$ cat config.mk
export PLATFORM = asap7
export DESIGN_NAME = tristate_bus_ctrl
export DESIGN_NICKNAME = d
export VERILOG_FILES = /design/src/rtl/tristate_bus_pkg.sv /design/src/rtl/tristate_turn_cnt.sv /design/src/rtl/tristate_bus_ctrl.sv
export SDC_FILE = /design/constraint.sdc
export NUM_CORES = 1
export LEC_CHECK = 0
export ABC_AREA = 1
export BUFFER_PORTS_ARGS = -buffer_cell BUFx4_ASAP7_75t_R
export CAP_MARGIN = 10
export CORE_ASPECT_RATIO = 1.75
export CORE_MARGIN = 0.5
export CORE_UTILIZATION = 53
export CORNER = BC
export DETAILED_ROUTE_END_ITERATION = 8
export GPL_TIMING_DRIVEN = 0
export PLACE_DENSITY_LB_ADDON = 0.15
export SLEW_MARGIN = 40
export SYNTH_ARGS = -nofsm -noshare
export SYNTH_HDL_FRONTEND = slang
export SYNTH_SLANG_ARGS = --single-unit
$ cat constraint.sdc
# times in ps, capacitances in fF
create_clock -name CLK -period 210 [get_ports CLK]
set_input_delay 21 -clock CLK [delete_from_list [all_inputs] [get_ports CLK]]
set_output_delay 21 -clock CLK [all_outputs]
set_load 10 [all_outputs]
$ cat src/rtl/tristate_bus_pkg.sv
// Shared types and constants for the tri-state bus controller.
package tristate_bus_pkg;

  typedef enum logic [1:0] {
    IDLE  = 2'd0,
    PRE   = 2'd1,
    DRIVE = 2'd2,
    POST  = 2'd3
  } state_t;

  localparam int TURN_CNT_W   = 4;
  localparam int TURN_CYC_MIN = 1;
  localparam int TURN_CYC_MAX = 15;

endpackage

$ cat src/rtl/tristate_turn_cnt.sv
// Loadable turnaround down-counter; done flags the final cycle of a gap.
module tristate_turn_cnt
  import tristate_bus_pkg::*;
(
  input  logic                  clk,
  input  logic                  rst,
  input  logic                  load,
  input  logic [TURN_CNT_W-1:0] load_val,
  output logic                  done
);

  logic [TURN_CNT_W-1:0] cnt;

  always_ff @(posedge clk) begin
    if (rst) begin
      cnt <= '0;
    end else if (load) begin
      cnt <= load_val;
    end else if (cnt != '0) begin
      cnt <= cnt - TURN_CNT_W'(1);
    end
  end

  assign done = (cnt == TURN_CNT_W'(1));

endmodule

$ cat src/rtl/tristate_bus_ctrl.sv
// Half-duplex tri-state bus controller with turnaround gaps and read-back sampling.
// Optional sticky contention flag ERR is built when BUS_CONTENTION_CHK_EN is defined.
module tristate_bus_ctrl
  import tristate_bus_pkg::*;
#(
  parameter int WIDTH    = 8,
  parameter int TURN_CYC = 2
) (
  input  logic             CLK,
  input  logic             RST,
  input  logic             TX_VALID,
  output logic             TX_READY,
  input  logic [WIDTH-1:0] TX_DATA,
  input  logic             TX_LAST,
  input  logic             RX_REQ,
  output logic             RX_VALID,
  output logic [WIDTH-1:0] RX_DATA,
  input  logic [WIDTH-1:0] BUS_IN,
  output logic [WIDTH-1:0] BUS_OUT,
  output logic             BUS_EN,
`ifdef BUS_CONTENTION_CHK_EN
  output logic             ERR,
`endif
  output logic             BUSY
);

  if (TURN_CYC < TURN_CYC_MIN || TURN_CYC > TURN_CYC_MAX) begin : g_bad_turn_cyc
    $error("tristate_bus_ctrl: TURN_CYC out of range 1..15");
  end

  localparam logic [TURN_CNT_W-1:0] TURN_LD = TURN_CNT_W'(TURN_CYC);

  state_t state, state_nxt;
  logic   last_q;
  logic   rst_q;
  logic   hs;
  logic   cnt_load;
  logic   cnt_done;
  logic   rx_take;

  // rst_q keeps TX_READY low for the whole reset pulse without an RST-to-output path
  always_comb begin
    TX_READY = !rst_q && ((state == IDLE) || ((state == DRIVE) && !last_q));
    hs       = TX_VALID && TX_READY;
  end

  always_comb begin
    state_nxt = state;
    cnt_load  = 1'b0;
    rx_take   = 1'b0;
    case (state)
      IDLE: begin
        if (hs) begin
          state_nxt = PRE;
          cnt_load  = 1'b1;
        end else if (RX_REQ) begin
          rx_take = 1'b1;
        end
      end
      PRE: begin
        if (cnt_done) state_nxt = DRIVE;
      end
      DRIVE: begin
        if (last_q) begin
          state_nxt = POST;
          cnt_load  = 1'b1;
        end
      end
      POST: begin
        if (cnt_done) state_nxt = IDLE;
      end
      default: state_nxt = IDLE;
    endcase
  end

  tristate_turn_cnt u_turn_cnt (
    .clk      (CLK),
    .rst      (RST),
    .load     (cnt_load),
    .load_val (TURN_LD),
    .done     (cnt_done)
  );

  // Outputs are registered from next-state so BUS_EN lines up with the DRIVE state
  always_ff @(posedge CLK) begin
    rst_q <= RST;
    if (RST) begin
      state    <= IDLE;
      last_q   <= 1'b0;
      BUS_OUT  <= '0;
      BUS_EN   <= 1'b0;
      BUSY     <= 1'b0;
      RX_VALID <= 1'b0;
      RX_DATA  <= '0;
    end else begin
      state    <= state_nxt;
      BUS_EN   <= (state_nxt == DRIVE);
      BUSY     <= (state_nxt != IDLE);
      RX_VALID <= rx_take;
      if (hs) begin
        BUS_OUT <= TX_DATA;
        last_q  <= TX_LAST;
      end
      if (rx_take) RX_DATA <= BUS_IN;
    end
  end

`ifdef BUS_CONTENTION_CHK_EN
  logic en_p1;
  logic ld_p1;

  // Compare only once the enable has settled and the driven word has been stable a cycle
  always_ff @(posedge CLK) begin
    if (RST) begin
      ERR   <= 1'b0;
      en_p1 <= 1'b0;
      ld_p1 <= 1'b0;
    end else begin
      en_p1 <= BUS_EN;
      ld_p1 <= hs;
      if (BUS_EN && en_p1 && !ld_p1 && (BUS_IN != BUS_OUT)) ERR <= 1'b1;
    end
  end
`endif

endmodule

==> flow_metrics.tcl, run 1 <==
set metrics [dict create \
    synthTopCellsByCount "29 x INVx1, 27 x DFFHQNx1, 21 x OAI21x1" \
    synth_cell_types 20 \
    io_buffer_count 40 \
    relSlewSlack_pct 83.94 \
    fillers 192 \
    fin_crit_ps 178.6 \
    yosysTopAreaCell "DFFHQNx1" \
    slew_viol_final 0 \
    cts_buffers 3 \
    finalHoldViolCount 0 \
    end_kind "primary output" \
    overflow 0 \
    timing.fmax_mhz 5601 \
    ys.flop_type "DFFHQNx1" \
    path_class "flip-flop to primary output" \
    die-area_sq_um 49.98 \
    worst_slew_pin_slew_ps 51.40 \
    rsz0062_at_grt "no" \
    cts_buffer_depth 2 \
    place_area_sq_um 25.09 \
    synth_top_area_share_pct 40.75 \
    drc 0 \
    grt_max_degree 15 \
    crit_fanout 6 \
    finalSetupViolCount 0 \
    pwr-share-clk_pct 19.4 \
    cp_slowest_stage_delay_ps 43 \
    cp.required_ps 189 \
    hpwl_um 243.9 \
    ff2ff_setup_slack_ps 39 \
    detail_route.wl_per_cell_um 1.126 \
    hold_path_class "input port to flip-flop" \
    yosysMostFrequentCell "INVx1" \
    cts_tree "built" \
    die_y_um 8.985 \
    p_int_mw 0.2837 \
    p_per_area_nw_per_um2 16210 \
    cts_setup_buffers 0 \
    grt_pass1_vias 1318 \
    crit_chain "BUFx6f -> NAND2x2 -> NOR2x2 -> BUFx4" \
    sequentialPowerShare_pct 49.8 \
    dp_cells 244 \
    start_util_pct 55.05 \
    ys_async_sr_fraction_pct 0 \
    finalClockSkew_ps 3.783 \
    grt_pass1_wl_um 511 \
    cts_htree_levels 1 \
    cts.clk_slew.worst_paths_ps 34 \
    fin_tns_setup_ps 0 \
    ant_nets 0 \
    drt_iter0_drc 21 \
    leakagePower_nw 15.47 \
    ir_drop_v 0.006619 \
    dr_total_vias 1316 \
    layout.cells.non_filler 262 \
    clk_latency_ps 38 \
    worstPathArrival_ps 158 \
    core-area_sq_um 35.09 \
    crit_buf_inv 2 \
    power_switching_mw 0.1443 \
    fin_area_sq_um 26.40 \
    max-cap-violations 0 \
    nets 226 \
    clockRootBuffer "BUFx2" \
    post-route-period-util_pct 85.02 \
    slowest_stage "DFFHQNx1" \
    switching_share_pct 33.71 \
    synth.avg_cell_area_sq_um 0.1323 \
    synthTopCellsByArea "DFFHQNx1 41%, OAI21x1 13%, AOI21x1 12%" \
    yosys_warnings 1 \
    routed_via_density 5.023 \
    cts_sinks 27 \
    combPwrFrac_pct 30.8 \
    synthCells 146 \
    wl_um 295 \
    synth_nets 167 \
    first_pass_iters 2 \
    layout-drive-gt1-share_pct 39.71 \
    grt_usage_pct 8.133 \
    ys_seq_area_share_pct 40.75 \
    outcome "complete, no violations" \
    ys_ff_latch 27 \
    rows 29 \
    die_w_um 5.563 \
    netlist_area_sq_um 19.32 \
    final_util_pct 75.24 \
    place_congestion 0.5159 \
    antenna_cells 0 \
    cp_top_family "buffers and inverters" \
    startpoint_type "flip-flop" \
    io_pins 41 \
    syn_to_final_growth_pct 36.68 \
]
==> through the flow <==
step           setup WS, ps  power [mW]  hold slack, ps
5_1_grt               26.35      0.4385          0.3337
4_1_cts               32.11      0.4254         0.08029
6_report              31.45      0.4280           1.099
2_1_floorplan         36.78      0.3098           11.80
3_3_place_gp          46.95      0.3456           28.57
3_5_place_dp          44.47      0.3471           28.76
==> cells by family (layout without fill, tap and decap cells) <==
group           Yosys count  count (layout)  synth area share [%]
simple gates             36              36                 21.06
flops                    27              27                 40.75
buf+inv                  38              96                 11.09
compound gates           44              44                 26.26
xor+xnor                  1               1                0.8302
==> area by class of cell <==
cell class                 count  area [sq um]  area share, %
timing repair buffer          54         5.103          19.33
inverter                      30         1.327          5.025
tap                           58         1.691          6.405
clock buffer                   4        0.2916          1.104
multi-input combinational     81         9.302          35.23
sequential                    27         7.873          29.82
buffer                         8        0.8165          3.092
==> state kept, by name, summed over array words and instances (netlist names) <==
signal and cells:
BUS_EN 1, RX_VALID 1, BUSY 1, BUS_OUT 8, state 2, last_q 1
RX_DATA 8, rst_q 1, u_turn_cnt.cnt 4
==> cells in the final DEF (no fill, tap or decap) <==
cell      count
NOR3x2        1
NOR3x1        3
DFFHQNx1     27
INVx2         1
OA21x2        2
OAI21x1      21
BUFx3         1
INVx1        29
AO21x1        1
AOI21x1      20
NOR2x1        7
BUFx6f        3
BUFx4        40
XNOR2x2       1
AND2x2        4
BUFx2        22
NAND3x2       1
NAND2x1      14
NAND2x2       2
NOR2x2        3
AND3x1        1
==> worst paths after layout <==
check                  start         end  cells after the start
setup reg to reg    state[0]  RX_DATA[5]                      6
setup / recovery    state[0]    TX_READY                      4
hold / removal     BUS_IN[6]  RX_DATA[6]                      3
hold reg to reg   BUS_OUT[5]  BUS_OUT[5]                      1
==> worst min-delay path, delay by kind of cell <==
| kind | cells | cell delay [ps] |
|---|---|---|
| AO/OA/AOI/OAI | 1 | 7 |
| buffers and inverters | 1 | 16 |
| AND/OR/NAND/NOR | 1 | 9 |
==> routing by layer <==
layer	part of all wire, %	track usage (%)	wire length, um	vias up
M1	-	-	-	563
M2	32	15.11	93	682
M3	57	18.04	168	50
M4	6.8	2.190	20	21
M5	4.4	3.655	13	0
M6	0	0	0	0
M7	0	0	0	-
==> what timing repair did <==
item | in CTS | in global routing
hold buffers | 5 | 9
resized for setup | 0 | 0
endpoints found under the hold margin | 4 | 9
setup endpoints to repair | 0 | 0
==> power by group through the flow <==
stage | logic, mW | clock network, mW | registers, mW
floorplan | 0.0900 | 0 | 0.220
global placement | 0.125 | 0 | 0.220
detailed placement | 0.127 | 0 | 0.220
CTS | 0.129 | 0.0834 | 0.213
global route | 0.136 | 0.0887 | 0.214
finish | 0.132 | 0.0832 | 0.213
(Power assumes the default switching activity.)
==> run 2, diff against run 1 <==
--- a/config.mk
+++ b/config.mk
@@ -14,7 +14,7 @@
 export CORNER = BC
 export DETAILED_ROUTE_END_ITERATION = 8
 export GPL_TIMING_DRIVEN = 0
-export PLACE_DENSITY_LB_ADDON = 0.15
+export PLACE_DENSITY = 0.79
 export SLEW_MARGIN = 40
 export SYNTH_ARGS = -nofsm -noshare
 export SYNTH_HDL_FRONTEND = slang
==> run 2 against run 1 <==
  * Flip-flop and latch count did not move
  * Cell count down 1.9%
  * Total power fell by 1.1%
  * Sequential share of layout area is 0.42 points higher
  * Maximum frequency rose by 1.3%
  * Register-to-register slack gained 2 ps
  * Critical path depth stayed put
  * Combinational power barely moved
  * Via count decreased by 2.1%
  * Die area unchanged
  * Design area fell by 1.4%
  * Largest power group unchanged
==> flow_metrics.tcl, run 2 (same netlist as run 1, synthesis figures left out) <==
set metrics [dict create \
    die_y_um 8.985 \
    worst_slew_pin_slew_ps 51.41 \
    switching_share_pct 33.35 \
    outcome "complete, no violations" \
    wl_um 280 \
    preCtsSetupSlack_ps 46.29 \
    timing.fmax_mhz 5674 \
    ir_drop_v 0.004969 \
    fin_crit_ps 176.2 \
    end_kind "primary output" \
    rsz0062_at_grt "no" \
    fin_area_sq_um 26.04 \
    cts_buffer_depth 2 \
    reg_top3 "BUS_OUT (8), RX_DATA (8), u_turn_cnt.cnt (4)" \
    rr_worst_depth 6 \
    grt_usage_pct 7.937 \
    path_class "flip-flop to primary output" \
    nets 221 \
    cts_sinks 27 \
    detail_route.wl_per_cell_um 1.089 \
    grt_pass1_vias 1319 \
    r2r_start "state[0]" \
    leakagePower_nw 15.26 \
    syn_to_final_growth_pct 34.79 \
    fin_tns_setup_ps 0 \
    multi_input_comb_area_sq_um 9.302 \
    io_buffer_count 40 \
    hpwl_um 240.9 \
    core-area_sq_um 35.09 \
    slew_viol_final 0 \
    clockRootBuffer "BUFx2" \
    dr_total_vias 1288 \
    cts_htree_levels 1 \
    worstPathArrival_ps 155 \
    fillers 194 \
    cp-startpoint "state[0]" \
    crit_fanout 6 \
    pwr-share-clk_pct 19.1 \
    overflow 0 \
    p_int_mw 0.2820 \
    place_congestion 0.5121 \
    antenna_cells 0 \
    cp.required_ps 189 \
    combPwrFrac_pct 30.5 \
    grt_max_degree 15 \
    sequentialPowerShare_pct 50.3 \
    finalHoldViolCount 0 \
    rows 29 \
    start_util_pct 55.05 \
    cts_setup_buffers 0 \
    max-cap-violations 0 \
    cts_tree "built" \
    routed_via_density 5.012 \
    layout-drive-gt1-share_pct 38.19 \
    cts_buffers 3 \
    grt_pass1_wl_um 496 \
    clk_latency_ps 37 \
    die-area_sq_um 49.98 \
    post-route-period-util_pct 83.92 \
    final_cell_mix "40 x BUFx4, 29 x INVx1, 27 x DFFHQNx1" \
    setup_ws_ps 33.77 \
    finalSetupViolCount 0 \
    r2r-end "RX_DATA[1]" \
    cts.clk_slew.worst_paths_ps 31 \
    startpoint_type "flip-flop" \
    ant_nets 0 \
    ff2ff_setup_slack_ps 42 \
    finalClockSkew_ps 2.675 \
    io_pins 41 \
    cts_resized 0 \
    layout_commonest_cell "BUFx4" \
    drt_iter0_drc 8 \
    first_pass_iters 2 \
    p_per_area_nw_per_um2 16250 \
    drc 0 \
    hold_path_class "input port to flip-flop" \
    hold_buffers 2 \
    place_area_sq_um 25.09 \
    die_w_um 5.563 \
    register_area_sq_um 7.873 \
    relSlewSlack_pct 83.94 \
    crit_path_end "TX_READY" \
    power_switching_mw 0.1411 \
]
[run 2: how the worst min path moves through the flow]
| stage | startpoint | end | slack, ps | cells past startpoint |
|---|---|---|---|---|
| after global routing | TX_DATA[6] | BUS_OUT[6] | 0.002 | 3 |
| after detailed placement | RST | rst_q | 29 | 1 |
| after global placement | RST | rst_q | 29 | 1 |
| after floorplan | RST | rst_q | 12 | 0 |
| final | TX_DATA[6] | BUS_OUT[6] | 1 | 3 |
| after CTS | TX_DATA[1] | BUS_OUT[1] | 0.3 | 3 |
[run 2: layout make-up]
class | instances | share of cell area, %
clock buffer | 4 | 1.120
tap | 58 | 6.495
timing repair buffer | 49 | 18.20
buffer | 8 | 3.135
sequential | 27 | 30.24
inverter | 30 | 5.095
multi-input combinational | 81 | 35.72
[run 2: power groups by stage]
stage,sequential [mW],combinational [mW],clock [mW]
detailed placement,0.220,0.126,0
global route,0.214,0.134,0.0865
CTS,0.213,0.127,0.0823
floorplan,0.220,0.0900,0
finish,0.213,0.129,0.0809
global placement,0.220,0.125,0
[run 2: critical path, cell delays in order (launching register included)]
cell and delay [ps]:
DFFHQNx1 42, BUFx6f 18, NAND2x2 15, NOR2x2 13
BUFx4 28
[run 2: stage by stage]
step	utilization (%)	hold WS, ps	instances	power [mW]
final	74.20	0.9653	257	0.4231
after global routing	74.20	0.001985	257	0.4340
after CTS	72.75	0.2771	250	0.4228
after detailed placement	71.50	28.71	244	0.3470
after global placement	71.50	28.56	244	0.3455
after floorplan	-	11.80	146	0.3098
[run 2: routing by layer]
metal	share of wire [%]	global-route usage [%]	wire (um)	up-vias
M1	-	-	-	553
M5	3.2	3.568	9	0
M4	8.2	2.190	23	17
M7	0	0	0	-
M6	0	0	0	0
M3	55	17.27	155	59
M2	33	15.16	92	659
==> run 3, diff against run 2 <==
==> constraint.sdc (replaced) <==
# times in ps, capacitances in fF
create_clock -name CLK -period 170 [get_ports CLK]
set_input_delay 17 -clock CLK [delete_from_list [all_inputs] [get_ports CLK]]
set_output_delay 17 -clock CLK [all_outputs]
set_load 10 [all_outputs]
==> run 3 against run 2 <==
  * Non-clock buffer count increased by 17
  * Sequential power increased by 23%
  * Sequential share of layout area decreased by 1.7 points
  * Core utilization increased by 4.3 points
  * Critical path type unchanged
  * Cell count increased by 7.0%
  * Setup slack got worse by 30 ps
  * Clock power increased by 26%
  * Hold slack improved by 5.6 ps
  * Clock-buffer cell count unchanged
==> flow_metrics.tcl, run 3 (same netlist as run 1, synthesis figures left out) <==
set metrics [dict create \
    finalSetupViolCount 0 \
    worst_slew_pin_slew_ps 59.84 \
    m4_length_um 25 \
    p_int_mw 0.3563 \
    grt_pass1_wl_um 541 \
    grt_usage_pct 8.649 \
    rr_worst_depth 6 \
    p_per_area_nw_per_um2 19500 \
    first_pass_iters 2 \
    fillers 183 \
    cts_htree_levels 1 \
    die_w_um 5.563 \
    fin_tns_setup_ps 0 \
    timing.fmax_mhz 6003 \
    sequentialPowerShare_pct 49.0 \
    hpwl_um 247.2 \
    path_class "flip-flop to primary output" \
    cts_sinks 27 \
    finalHoldViolCount 0 \
    relSlewSlack_pct 81.30 \
    m2_length_um 101 \
    grt_pass1_vias 1390 \
    layout_commonest_cell "BUFx4" \
    die_y_um 8.985 \
    nets 239 \
    io_pins 41 \
    p_total_mw 0.5374 \
    routed_via_density 5.058 \
    rows 29 \
    ant_nets 0 \
    drt_iter0_drc 1 \
    cts_buffers 3 \
    cp.required_ps 153 \
    cp-startpoint "state[0]" \
    slew_viol_final 0 \
    start_util_pct 55.05 \
    pwr-share-clk_pct 19.0 \
    preCtsSetupSlack_ps 6.601 \
    setup_ws_ps 3.430 \
    crit_fanout 6 \
    die-area_sq_um 49.98 \
    place_congestion 0.5133 \
    overflow 0 \
    syn_to_final_growth_pct 42.64 \
    leakagePower_nw 16.70 \
    use_m2_pct 16.03 \
    m3_length_um 190 \
    gr-usage-m4_pct 1.825 \
    drc 0 \
    ff2ff_setup_slack_ps 4 \
    reg_top3 "BUS_OUT (8), RX_DATA (8), u_turn_cnt.cnt (4)" \
    crit_path_end "TX_READY" \
    io_buffer_count 40 \
    m3_usage_pct 19.89 \
    worstPathArrival_ps 150 \
    switching_share_pct 33.69 \
    r2r_start "state[0]" \
    ir_drop_v 0.006962 \
    grt-busiest-layer "M3" \
    rsz0062_at_grt "no" \
    r2r-end "RX_DATA[7]" \
    end_kind "primary output" \
    dr_total_vias 1391 \
    detail_route.wl_per_cell_um 1.196 \
    outcome "complete, no violations" \
    cts_buffer_depth 2 \
    power_switching_mw 0.1810 \
    clk_latency_ps 38 \
    fin_crit_ps 166.6 \
    combPwrFrac_pct 32.0 \
    core-area_sq_um 35.09 \
    post-route-period-util_pct 97.98 \
    cts.clk_slew.worst_paths_ps 35 \
    max-cap-violations 0 \
    final_cell_mix "39 x BUFx4, 29 x INVx1, 28 x BUFx2" \
    hold_path_class "input port to flip-flop" \
    finalClockSkew_ps 4.482 \
    antenna_cells 0 \
    wl_um 329 \
    layout-drive-gt1-share_pct 43.32 \
    startpoint_type "flip-flop" \
    grt_max_degree 15 \
    cts_tree "built" \
    clockRootBuffer "BUFx2" \
]
## run 3: changes by cell type in the layout (fill, tap and decap cells not counted), sizes merged
cell | before | now
NOR2 | 10 | 11
BUF | 61 | 78
## run 3: how the worst min path moves through the flow
stage               slack, ps          to  cells past startpoint       start
floorplan                   8       rst_q                      0         RST
global placement           25       rst_q                      1         RST
detailed placement         24       rst_q                      1         RST
CTS                         6       rst_q                      3         RST
global route                6       rst_q                      3         RST
finish                      7  BUS_OUT[1]                      4  TX_DATA[1]
## run 3: layout make-up
type | instances | area, sq um | area share, %
buffer | 8 | 0.8165 | 2.963
clock buffer | 4 | 0.2916 | 1.058
inverter | 30 | 1.327 | 4.815
multi-input combinational | 82 | 9.448 | 34.29
sequential | 27 | 7.873 | 28.57
tap | 58 | 1.691 | 6.138
timing repair buffer | 66 | 6.109 | 22.17
## run 3: what timing repair did
item | 4_1_cts | 5_1_grt
hold buffers | 19 | 0
setup endpoints to repair | 1 | 11
resized for setup | 1 | 2
pin swaps | 0 | 3
setup buffers | 0 | 6
cloned | 0 | 2
endpoints found under the hold margin | 18 | 0
## run 3: per-layer routing
layer | share of wire (%) | vias to the layer above
M7 | 0 | -
M5 | 3.3 | 0
M2 | 31 | 712
M1 | - | 590
M6 | 0 | 0
M3 | 58 | 72
M4 | 7.6 | 17
## run 3: critical path, cell delays in order (launching register included)
cell and delay, ps:
DFFHQNx1 43, BUFx6f 18, NAND2x2 14, NOR2x2 14, BUFx6f 18
## run 3: power groups by stage
| stage | clock (mW) | sequential (mW) | combinational (mW) |
|---|---|---|---|
| after global placement | 0 | 0.272 | 0.155 |
| final | 0.102 | 0.263 | 0.172 |
| after global routing | 0.106 | 0.264 | 0.177 |
| after CTS | 0.103 | 0.263 | 0.166 |
| after detailed placement | 0 | 0.272 | 0.156 |
| after floorplan | 0 | 0.272 | 0.111 |
## run 3: per-stage QoR
| stage | std cells | area [sq um] | utilization [%] | hold slack [ps] |
|---|---|---|---|---|
| floorplan | 146 | 19.32 | - | 7.802 |
| global placement | 244 | 25.09 | 71.50 | 24.54 |
| detailed placement | 244 | 25.09 | 71.50 | 24.47 |
| CTS | 267 | 26.78 | 76.32 | 5.722 |
| global route | 275 | 27.56 | 78.52 | 5.934 |
| finish | 275 | 27.56 | 78.52 | 6.543 |
